File: src/rtl/avalon_shell_pipe.sv
// Purpose : buffered Avalon-MM shell; design commands go through a command FIFO to a registered Qsys master port.
// Latency : a command accepted in cycle N reaches avm_m0_* in N+2; read data returns 2 cycles after the Qsys completion.
// Backpr. : design waitrequest follows FIFO full; reads block until data returns; avm_m0_waitrequest holds the output register.
// Ports   : clk/reset (sync, active-high); avm_design_* slave-facing command port; avm_m0_* Qsys master port;
//           pending_count (queued + in-flight), idle, protocol_err (sticky read&write collision).
module avalon_shell_pipe #(
  parameter int ADDR_W     = 32,
  parameter int DATA_W     = 8,
  parameter int FIFO_DEPTH = 4
) (
  input  logic                          clk,
  input  logic                          reset,
  input  logic [ADDR_W-1:0]             avm_design_address,
  input  logic                          avm_design_read,
  input  logic                          avm_design_write,
  input  logic [DATA_W-1:0]             avm_design_writedata,
  output logic                          avm_design_waitrequest,
  output logic [DATA_W-1:0]             avm_design_readdata,
  output logic [ADDR_W-1:0]             avm_m0_address,
  output logic                          avm_m0_read,
  output logic                          avm_m0_write,
  output logic [DATA_W-1:0]             avm_m0_writedata,
  input  logic                          avm_m0_waitrequest,
  input  logic [DATA_W-1:0]             avm_m0_readdata,
  output logic [$clog2(FIFO_DEPTH):0]   pending_count,
  output logic                          idle,
  output logic                          protocol_err
);

  localparam int PTR_W = $clog2(FIFO_DEPTH);

  typedef struct packed {
    logic              is_read;
    logic [ADDR_W-1:0] addr;
    logic [DATA_W-1:0] wdata;
  } entry_t;

  typedef enum logic [1:0] {IDLE, RD_WAIT, RD_DONE} state_t;

  state_t            state, state_nxt;
  entry_t            fifo_mem [FIFO_DEPTH];
  entry_t            push_entry;
  entry_t            head;
  logic [PTR_W:0]    wr_ptr, rd_ptr, fifo_cnt;
  logic              fifo_empty, fifo_full;
  logic              push, pop, load;
  logic              cmd_active, rd_cmpl, rd_cmpl_q;
  logic [DATA_W-1:0] rdata_q;

  // Pointers carry one extra wrap bit so full and empty are distinguishable.
  assign fifo_empty = (wr_ptr == rd_ptr);
  assign fifo_full  = (wr_ptr[PTR_W] != rd_ptr[PTR_W]) &&
                      (wr_ptr[PTR_W-1:0] == rd_ptr[PTR_W-1:0]);
  assign fifo_cnt   = wr_ptr - rd_ptr;
  assign head       = fifo_mem[rd_ptr[PTR_W-1:0]];

  // The output register takes a new command when it holds none or the current one completes.
  assign cmd_active = avm_m0_read | avm_m0_write;
  assign load       = !cmd_active || !avm_m0_waitrequest;
  assign pop        = load && !fifo_empty;
  assign rd_cmpl    = avm_m0_read && !avm_m0_waitrequest;

  assign pending_count = fifo_cnt + {{PTR_W{1'b0}}, cmd_active};
  assign idle          = fifo_empty && !cmd_active && (state == IDLE);

  always_comb begin
    state_nxt              = state;
    push                   = 1'b0;
    push_entry             = {avm_design_read, avm_design_address, avm_design_writedata};
    avm_design_waitrequest = 1'b1;
    avm_design_readdata    = '0;
    case (state)
      IDLE: begin
        avm_design_waitrequest = fifo_full;
        // A read wins over a simultaneous write; the write is dropped.
        if (!fifo_full && avm_design_read) begin
          push                   = 1'b1;
          avm_design_waitrequest = 1'b1;
          state_nxt              = RD_WAIT;
        end else if (!fifo_full && avm_design_write) begin
          push                   = 1'b1;
          avm_design_waitrequest = 1'b0;
        end
      end
      // Completion is taken from a registered flag so the design-side FSM
      // never sees avm_m0_waitrequest combinationally.
      RD_WAIT: begin
        if (rd_cmpl_q) state_nxt = RD_DONE;
      end
      RD_DONE: begin
        avm_design_waitrequest = 1'b0;
        avm_design_readdata    = rdata_q;
        state_nxt              = IDLE;
      end
      default: state_nxt = IDLE;
    endcase
    if (reset) avm_design_waitrequest = 1'b1;
  end

  // Storage needs no reset: the pointers define what is valid.
  always_ff @(posedge clk) begin
    if (push) fifo_mem[wr_ptr[PTR_W-1:0]] <= push_entry;
  end

  always_ff @(posedge clk) begin
    if (reset) begin
      state            <= IDLE;
      wr_ptr           <= '0;
      rd_ptr           <= '0;
      avm_m0_address   <= '0;
      avm_m0_read      <= 1'b0;
      avm_m0_write     <= 1'b0;
      avm_m0_writedata <= '0;
      rd_cmpl_q        <= 1'b0;
      rdata_q          <= '0;
      protocol_err     <= 1'b0;
    end else begin
      state <= state_nxt;
      if (push) wr_ptr <= wr_ptr + 1'b1;
      if (pop)  rd_ptr <= rd_ptr + 1'b1;
      if (load) begin
        if (!fifo_empty) begin
          avm_m0_address   <= head.addr;
          avm_m0_writedata <= head.wdata;
          avm_m0_read      <= head.is_read;
          avm_m0_write     <= !head.is_read;
        end else begin
          avm_m0_read  <= 1'b0;
          avm_m0_write <= 1'b0;
        end
      end
      rd_cmpl_q <= rd_cmpl;
      if (rd_cmpl) rdata_q <= avm_m0_readdata;
      if (state == IDLE && avm_design_read && avm_design_write) protocol_err <= 1'b1;
    end
  end

endmodule

File: config.mk
export PLATFORM = ihp-sg13g2
export DESIGN_NAME = avalon_shell_pipe
export DESIGN_NICKNAME = d
export VERILOG_FILES = /design/src/rtl/avalon_shell_pipe.sv
export SDC_FILE = /design/constraint.sdc
export NUM_CORES = 1
export LEC_CHECK = 0
export ABC_AREA = 1
export BUFFER_PORTS_ARGS = -buffer_cell sg13g2_buf_1
export CORE_UTILIZATION = 25
export CTS_CLUSTER_DIAMETER = 50
export DETAILED_ROUTE_END_ITERATION = 12
export PLACE_DENSITY = 0.46
export SLEW_MARGIN = 30
export SYNTH_ARGS = -nofsm -noshare
export SYNTH_HDL_FRONTEND = slang
export SYNTH_SLANG_ARGS = --single-unit
File: constraint.sdc
create_clock -name clk -period 3.3 [get_ports clk]
set_input_delay 0.165 -clock clk [delete_from_list [all_inputs] [get_ports clk]]
set_output_delay 0.165 -clock clk [all_outputs]
set_load 0.05 [all_outputs]
==> impl_metrics.ini, run 1 <==
[critical_path]
r2r_setup_slack_ps = 1320
crit_chain = buf_1 > buf_1 > inv_1 > buf_1 > buf_1 > buf_1 > buf_1 > nand3_1 > nand2_1
path_delay_family = buffers and inverters
rr_endpoint = fifo_mem[0][17]
crit_start = wr_ptr[1]
crit_buf_inv = 7
critPathArrivalTime_ps = 2130
cp-end-kind = flip-flop
r2r_start = wr_ptr[1]
required_ps = 3450
slowest_delay_ps = 270
critical_path_class = reg -> reg
cp_num_cells = 9
start_kind = flip-flop
cp-endpoint = fifo_mem[0][17]
critPathMostFrequentCell = buf_1
reg2regPathDepth = 9
crit_path_max_fanout = 8
critPathSlowestCell = buf_1

[drt]
vias_per_cell = 5.069
wl_um = 40850
drtIter0Drc = 272
wl_per_cell_um = 23.30
postRouteAntennaNets = 0
drc = 0
vias = 8886
dr.pass1.iters = 4

[floorplan]
initial_core_util = 0.2544
row_count = 74
die_h_um = 319.2
taps = 0
coreArea_um2 = 79350
ioPinCount = 109
die_area_um2 = 101900
die_w_um = 319.2

[placement]
dp_slack_ps = 1263
port_buffers = 108
globalplace.congestion = 0.4649
place.detailed.hpwl_um = 31810

[sta]
max-slew-margin-rel = 0.7471
period_minus_slack_ps = 1980
worstMarginPinSlew_ps = 634.2
fin_crit_sh = 0.6001
report.final.hold_viol_count = 0
slew_viol_final = 0
rsz0062_at_grt = no
fmax_mhz = 505.0
finalClockSkew_ps = 7.660
setup_tns_ps = 0
worst_slack_ps = 1320
setup_viol = 0
fanout_violations = 0

[clock_network]
clk_latency_ps = 270
cts_setup_buffers = 0
cts_tree = built
clock_sinks = 226
path_clk_slew_ps = 20
cts_htree_levels = 3
cts_buffers = 52
ctsResizeCount = 0
cts_root_buf = buf_16
cts_hold_buf = 0
cts_max_path_buffers = 3

[layout]
final_cell_mix = nand2_1, buf_1, dfrbpq_1, tiehi, o21ai_1
final_nets = 1772
syn_to_final_growth_pct = 25.56
final_core_util = 0.3195
final_common_cell = nand2_1
antenna_cells = 0
nFillCells = 5321
drive_gt1_frac = 0.05191

[synthesis]
syn_inst = 1302
synth_xor_area_frac = 0.01007
synth_cell_type_count = 25
netlist_top_cells_area = dfrbpq_1, nand2_1, o21ai_1, a21oi_1, nand3_1
ys_seq_area_frac = 0.5484
synth.avg_cell_area_um2 = 15.51
synth_area_um2 = 20190
synth.largest_area_cell = dfrbpq_1
synth_compound_area_frac = 0.1290
synth_warnings = 1
synthMuxAreaShare = 0
synth_comb_area_leader = simple AND/OR/NAND/NOR gates
netlist.area_leader.share = 0.5484
ys_seq_elements = 226
yosys.area_share.simple = 0.2130

[pwr]
power-per-cell-area_nw_per_um2 = 504.9
seq_power_share = 0.449
swShare = 0.2749
leakage_nw = 3491
p_int_mw = 9.278
vdd_drop_max_v = 0.006199
p_switching_mw = 3.519
clkPwrFrac = 0.309
pwr-share-comb = 0.243
p_total_mw = 12.80

[min_path]
min_from = avm_m0_readdata[0]
whs_path_depth = 3
hp-class = in -> reg

[flow_run]
drv_cap = 0

[grt]
overflow = 0
grt_pass1_vias = 9426
grt_pass1_wl_um = 63780
grt.total_usage = 0.05316
antenna_found_initial = 0
grt_start_max_net_pins = 9

[outcome]
status = complete, no violations
## worst register-to-register path, delay by kind of cell (launching register included)
family        cells  stage delay, ps
flops             1             220
simple gates      2             170
buf+inv           7            1470
## how the worst min path moves through the flow
stage / to / slack [ps]
final: rdata_q[0] / 50
after global routing: rdata_q[0] / 20
after CTS: rdata_q[0] / 9
after detailed placement: state[1] / 260
after global placement: state[1] / 270
after floorplan: state[1] / 260
## registers in the layout, summed over array words and instances (netlist names), named ones only
| register | flops |
|---|---|
| rd_cmpl_q | 1 |
| fifo_mem | 164 |
| avm_m0_write | 1 |
| rd_ptr | 3 |
| wr_ptr | 3 |
| state | 2 |
| rdata_q | 8 |
| avm_m0_address | 32 |
| avm_m0_read | 1 |
| protocol_err | 1 |
| avm_m0_writedata | 8 |
## logic make-up after synthesis
logic type,after synthesis
AND/OR/NAND/NOR,536
other,1
flip-flops,226
AO/OA/AOI/OAI,287
buffers and inverters,238
XOR/XNOR,14
## per-stage QoR
step,hold WS [ps],instance area (um^2),cells
after global placement,270.1,22290,1665
final,54.19,25350,1753
after detailed placement,264.9,22290,1665
after CTS,9.012,25350,1753
after global routing,21.25,25350,1753
after floorplan,257.6,21820,1527
## cell usage after synthesis
| cell | number |
|---|---|
| buf_4 | 10 |
| buf_16 | 1 |
| and2_1 | 1 |
| nand3b_1 | 2 |
| xor2_1 | 7 |
| nand3_1 | 90 |
| nand2b_1 | 23 |
| tiehi | 1 |
| buf_1 | 46 |
| nor2b_2 | 1 |
| nor2b_1 | 27 |
| a21oi_1 | 115 |
| o21ai_1 | 172 |
| buf_2 | 16 |
| nor2_2 | 2 |
| nor2_1 | 46 |
| buf_8 | 24 |
| inv_1 | 141 |
| nor3_1 | 42 |
| xnor2_1 | 7 |
| nand4_1 | 2 |
| nand2_1 | 293 |
| nor3_2 | 4 |
| dfrbpq_1 | 226 |
| nand2_2 | 3 |
## power groups by stage
stage                     clock network, mW  registers, mW  logic [mW]
after floorplan                           0           5.92        2.24
after global placement                    0           5.77        3.14
after detailed placement                  0           5.78        3.16
after CTS                              4.00           5.76        3.18
after global routing                   4.12           5.84        3.57
final                                  3.95           5.74        3.11
## per-layer routing
metal | vias up | wire length, um | track usage
Metal3 | 55 | 19160 | 0.09074
Metal5 | - | 0 | 0
Metal2 | 3825 | 21080 | 0.1248
Metal4 | 0 | 607 | 0
Metal1 | 5006 | - | -
## final cells by class
type | instances | area, um^2 | area share
Clock buffer | 68 | 2910 | 0.1148
Clock inverter | 20 | 145.2 | 0.005726
Inverter | 141 | 767.5 | 0.03028
Multi-Input combinational cell | 837 | 7107 | 0.2804
Sequential cell | 226 | 11070 | 0.4368
Tie cell | 226 | 1640 | 0.06471
Timing Repair Buffer | 235 | 1707 | 0.06735
Power figures use the tool's default switching activity.
==> run 2: changes to the inputs <==
Settings changed: PLACE_DENSITY 0.46 to 0.47.
Clock period 3.3 ns to 1.7 ns, I/O delays scaled along.
==> run 2 against run 1 <==
Against the previous run:
- sequential cell count stayed put
- non-clock buffer count is 38 higher
- global-route usage is 0.063 points higher
- first-iteration DRC count is 1.1% lower
- worst hold slack worse by 19 ps
- critical endpoint is now fifo_mem[0][14]
- register-to-register slack worse by 1100 ps
- total power is 88% higher
- sequential power is 93% higher
- worst setup slack worse by 1100 ps
- fmax is 30% higher
==> impl_metrics.ini, run 2 (same netlist as run 1, synthesis figures left out) <==
[pwr]
p_switching_mw = 6.737
p_total_mw = 24.01
pwr-share-comb = 0.266
seq_power_share = 0.464
swShare = 0.2806
leakage_nw = 3488
p_int_mw = 17.27
clkPwrFrac = 0.270
power-per-cell-area_nw_per_um2 = 949.3
vdd_drop_max_v = 0.03979

[critical_path]
cp_num_cells = 10
critPathMostFrequentCell = buf_1
r2r_start = wr_ptr[0]
crit_start = wr_ptr[0]
r2r_setup_slack_ps = 180
cp-end-kind = flip-flop
required_ps = 1840
critPathSlowestCell = dfrbpq_1
crit_buf_inv = 4
rr_endpoint = fifo_mem[0][14]
slowest_delay_ps = 260
crit_chain = xnor2_1 > buf_1 > nand2_1 > nor2b_2 > nor3_1 > buf_2 > buf_1 > buf_1 > nand3_1 > nand2_1
start_kind = flip-flop
critical_path_class = reg -> reg
reg2regPathDepth = 10
crit_path_max_fanout = 8
cp-endpoint = fifo_mem[0][14]
path_delay_family = buffers and inverters
critPathArrivalTime_ps = 1670

[floorplan]
coreArea_um2 = 79350
initial_core_util = 0.2544
die_area_um2 = 101900
die_w_um = 319.2
ioPinCount = 109
taps = 0
die_h_um = 319.2
row_count = 74

[clock_network]
cts_max_path_buffers = 3
clk_latency_ps = 270
clock_sinks = 226
cts_buffers = 48
path_clk_slew_ps = 20
cts_htree_levels = 3
cts_tree = built
cts_root_buf = buf_16

[sta]
fin_crit_sh = 0.8960
fanout_violations = 0
slew_viol_final = 0
max-slew-margin-rel = 0.8865
finalClockSkew_ps = 8.199
fmax_mhz = 656.5
setup_viol = 0
hold_slack_ps = 34.82
report.final.hold_viol_count = 0
worstMarginPinSlew_ps = 284.5
period_minus_slack_ps = 1523
rsz0062_at_grt = yes

[layout]
final_cell_mix = nand2_1, buf_1, dfrbpq_1, tiehi, o21ai_1
instances_no_fill = 1778
largest_reg_flops = 164
drive_gt1_frac = 0.06018
syn_to_final_growth_pct = 25.31
antenna_cells = 0
nFillCells = 5342
final_common_cell = nand2_1
final_nets = 1806

[grt]
grt_pass1_wl_um = 64470
grt_start_max_net_pins = 9
antenna_found_initial = 0
grt_pass1_vias = 9648
grt.total_usage = 0.05379
overflow = 0

[drt]
vias = 8964
drtIter0Drc = 269
wl_um = 41460
dr.pass1.iters = 4
postRouteAntennaNets = 0
vias_per_cell = 5.042
drc = 0
wl_per_cell_um = 23.32

[placement]
placedCellCount = 1689
globalplace.congestion = 0.4658
place.detailed.hpwl_um = 32270
port_buffers = 108

[flow_run]
drv_cap = 0

[outcome]
status = complete, no violations

[min_path]
hp-class = in -> reg
==> run 2: timing repair <==
action,4_1_cts,5_1_grt
setup endpoints to repair,0,3
hold buffers,9,0
gates resized for setup,0,1
setup buffers,0,5
hold endpoints to repair,9,0
==> run 2: final cells by class <==
class | count | area [um^2] | area share
clock buffer | 55 | 2364 | 0.09345
clock inverter | 20 | 152.4 | 0.006025
inverter | 141 | 767.5 | 0.03034
multi-input combinational | 837 | 7107 | 0.2809
sequential | 226 | 11070 | 0.4376
tie | 226 | 1640 | 0.06484
timing repair buffer | 273 | 2195 | 0.08678
==> run 2: metrics by stage <==
stage / util / TNS [ps] / cell area, um^2 / setup slack [ps]
6_report: 0.3188 / 0 / 25300 / 176.8
5_1_grt: 0.3188 / -40.01 / 25300 / -40.01
4_1_cts: 0.3183 / 0 / 25260 / 51.71
3_5_place_dp: 0.2848 / 0 / 22600 / 209.0
3_3_place_gp: 0.2848 / 0 / 22600 / 200.6
2_1_floorplan: - / 0 / 21820 / 346.9
==> run 2: worst min path at each step <==
stage,slack (ps),startpoint,cells after the start,to
final,30,avm_design_writedata[7],3,fifo_mem[3][7]
after detailed placement,260,avm_m0_readdata[0],3,rdata_q[0]
after floorplan,180,avm_m0_readdata[0],2,rdata_q[0]
after global routing,8,reset,2,avm_m0_read
after CTS,3,avm_design_address[23],3,fifo_mem[1][31]
after global placement,250,avm_m0_readdata[0],3,rdata_q[0]
==> run 2: routing by layer <==
| metal | GRT usage | routed length, um | vias to the layer above |
|---|---|---|---|
| Metal3 | 0.09583 | 20010 | 42 |
| Metal1 | - | - | 5085 |
| Metal4 | 0 | 333 | 0 |
| Metal5 | 0 | 0 | - |
| Metal2 | 0.1212 | 21120 | 3837 |
==> run 2: worst reg2reg max path, delay by kind of cell, from the launching register on <==
| family | cells | stage delay (ps) |
|---|---|---|
| xor gates and xnor gates | 1 | 150 |
| DFF | 1 | 260 |
| and+or+nand+nor | 5 | 350 |
| buffers and inverters | 4 | 650 |
==> run 2: power by group through the flow <==
stage               logic, mW  registers [mW]  clock network (mW)
floorplan                4.35            11.5                   0
CTS                      6.50            11.2                6.59
finish                   6.39            11.1                6.48
detailed placement       6.46            11.2                   0
global route             7.30            11.3                6.80
global placement         6.43            11.2                   0
==> run 3: changes to the inputs <==
Settings changed: CORE_MARGIN from default to 20.
==> run 3 against run 2 <==
Against the previous run:
- register-to-register slack is essentially flat
- global-route usage shrank 0.063 points
- fmax shrank 0.78%
- wire length grew 2.1%
- critical path type unchanged
- sequential power is essentially flat
- worst hold slack gained 1.9 ps
- critical endpoint is now fifo_mem[3][39]
- final area grew 2.9%
- critical path depth shrank 1
- die area grew 3.2%
==> impl_metrics.ini, run 3 (same netlist as run 1, synthesis figures left out) <==
[sta]
fmax_mhz = 651.4
finalClockSkew_ps = 8.553
setup_viol = 0
max-slew-margin-rel = 0.8671
setup_tns_ps = 0
fanout_violations = 0
worstMarginPinSlew_ps = 333.2
slew_viol_final = 0
period_minus_slack_ps = 1535
report.final.hold_viol_count = 0
hold_slack_ps = 36.71
worst_slack_ps = 164.8
fin_crit_sh = 0.9030
rsz0062_at_grt = no

[critical_path]
slowest_delay_ps = 210
required_ps = 1830
crit_chain = nor2_2 > o21ai_1 > inv_1 > nand2_2 > nor2_2 > buf_1 > buf_1 > nand2_1 > o21ai_1
critical_path_class = reg -> reg
critPathSlowestCell = dfrbpq_1
start_kind = flip-flop
crit_buf_inv = 3
critPathArrivalTime_ps = 1670
cp-end-kind = flip-flop
crit_path_max_fanout = 7
path_delay_family = buffers and inverters

[layout]
regArea_um2 = 11070
multi_input_area_um2 = 7114
largest_reg_flops = 164
nFillCells = 5263
syn_to_final_growth_pct = 28.90
instances_no_fill = 1793
drive_gt1_frac = 0.07027
final_common_cell = nand2_1
final_cell_mix = nand2_1, buf_1, dfrbpq_1, tiehi, o21ai_1
antenna_cells = 0
final_nets = 1810

[drt]
top_layer = Metal4
drc = 0
drtIter0Drc = 323
vias = 9073
metal2Wirelength_um = 21930
dr.pass1.iters = 4
dr_wl_metal4_um = 294
vias_per_cell = 5.060
wl_per_cell_um = 23.60
postRouteAntennaNets = 0
wl_um = 42320
wl_metal3_um = 20100

[grt]
grt.total_usage = 0.05316
grt_pass1_vias = 9755
grt_pass1_wl_um = 66130
overflow = 0
grt_start_max_net_pins = 9
antenna_found_initial = 0

[floorplan]
coreArea_um2 = 79350
row_count = 74
die_area_um2 = 105100
die_w_um = 324.2
initial_core_util = 0.2544
die_h_um = 324.2
ioPinCount = 109
taps = 0

[placement]
place.detailed.hpwl_um = 32730
placedCellCount = 1692
globalplace.congestion = 0.5109
dp_slack_ps = 102.0
port_buffers = 108

[pwr]
vdd_drop_max_v = 0.01462
power-per-cell-area_nw_per_um2 = 974.2
leakage_nw = 3469

[clock_network]
clock_sinks = 226
cts_buffers = 50
path_clk_slew_ps = 20
cts_max_path_buffers = 3
cts_htree_levels = 3
cts_tree = built
cts_root_buf = buf_16
clk_latency_ps = 270

[flow_run]
drv_cap = 0

[min_path]
hp-class = in -> reg

[outcome]
status = complete, no violations
[run 3: changes by cell type in the layout (fill, tap and decap cells not counted), moves of 3 or more]
cell,delta
buf_1,-8
buf_16,+12
buf_2,+5
buf_4,-5
buf_8,+10
dlygate4sd3_1,+3
[run 3: cell type report]
type | count | share of cell area
tie | 226 | 0.06303
timing repair buffer | 275 | 0.08931
sequential | 226 | 0.4254
clock buffer | 70 | 0.1145
clock inverter | 18 | 0.004880
inverter | 141 | 0.02949
multi-input combinational | 837 | 0.2734
[run 3: stage by stage]
stage	util	area, um^2	power [mW]
2_1_floorplan	-	21820	15.85
3_3_place_gp	0.2859	22690	17.63
3_5_place_dp	0.2861	22700	17.70
4_1_cts	0.3277	26010	25.61
5_1_grt	0.3280	26020	26.78
6_report	0.3280	26020	25.35
[run 3: final timing paths]
check | from | to | slack [ps] | depth (start not counted)
worst max register to register | state[0] | fifo_mem[3][39] | 160 | 9
worst min register to register | rd_cmpl_q | state[1] | 280 | 2
worst min-delay path | avm_design_address[12] | fifo_mem[3][20] | 40 | 3
worst max-delay path | state[0] | fifo_mem[3][39] | 160 | 9
[run 3: power breakdown]
| group | internal (mW) | total (mW) | switching [mW] |
|---|---|---|---|
| Clock | 5.64 | 7.81 | 2.17 |
| Combinational | 2.34 | 6.40 | 4.07 |
| Sequential | 10.4 | 11.1 | 0.715 |
[run 3: worst reg2reg max path: cells and delay by family (launching register included)]
kind	cells	stage delay [ps]
AO/OA/AOI/OAI	2	220
buffers and inverters	3	490
flip-flops	1	210
AND/OR/NAND/NOR	4	470
[run 3: metal layers]
layer   global-route usage  vias to the layer above
Metal4                   0                        0
Metal3             0.09320                       61
Metal5                   0                        -
Metal1                   -                     5096
Metal2              0.1220                     3916
[run 3: repair_timing]
item                       in CTS  in global routing
resized for setup               0                  3
hold endpoints to repair       13                  0
setup buffers                   0                  1
setup endpoints to repair       0                 14
hold buffers                   12                  0
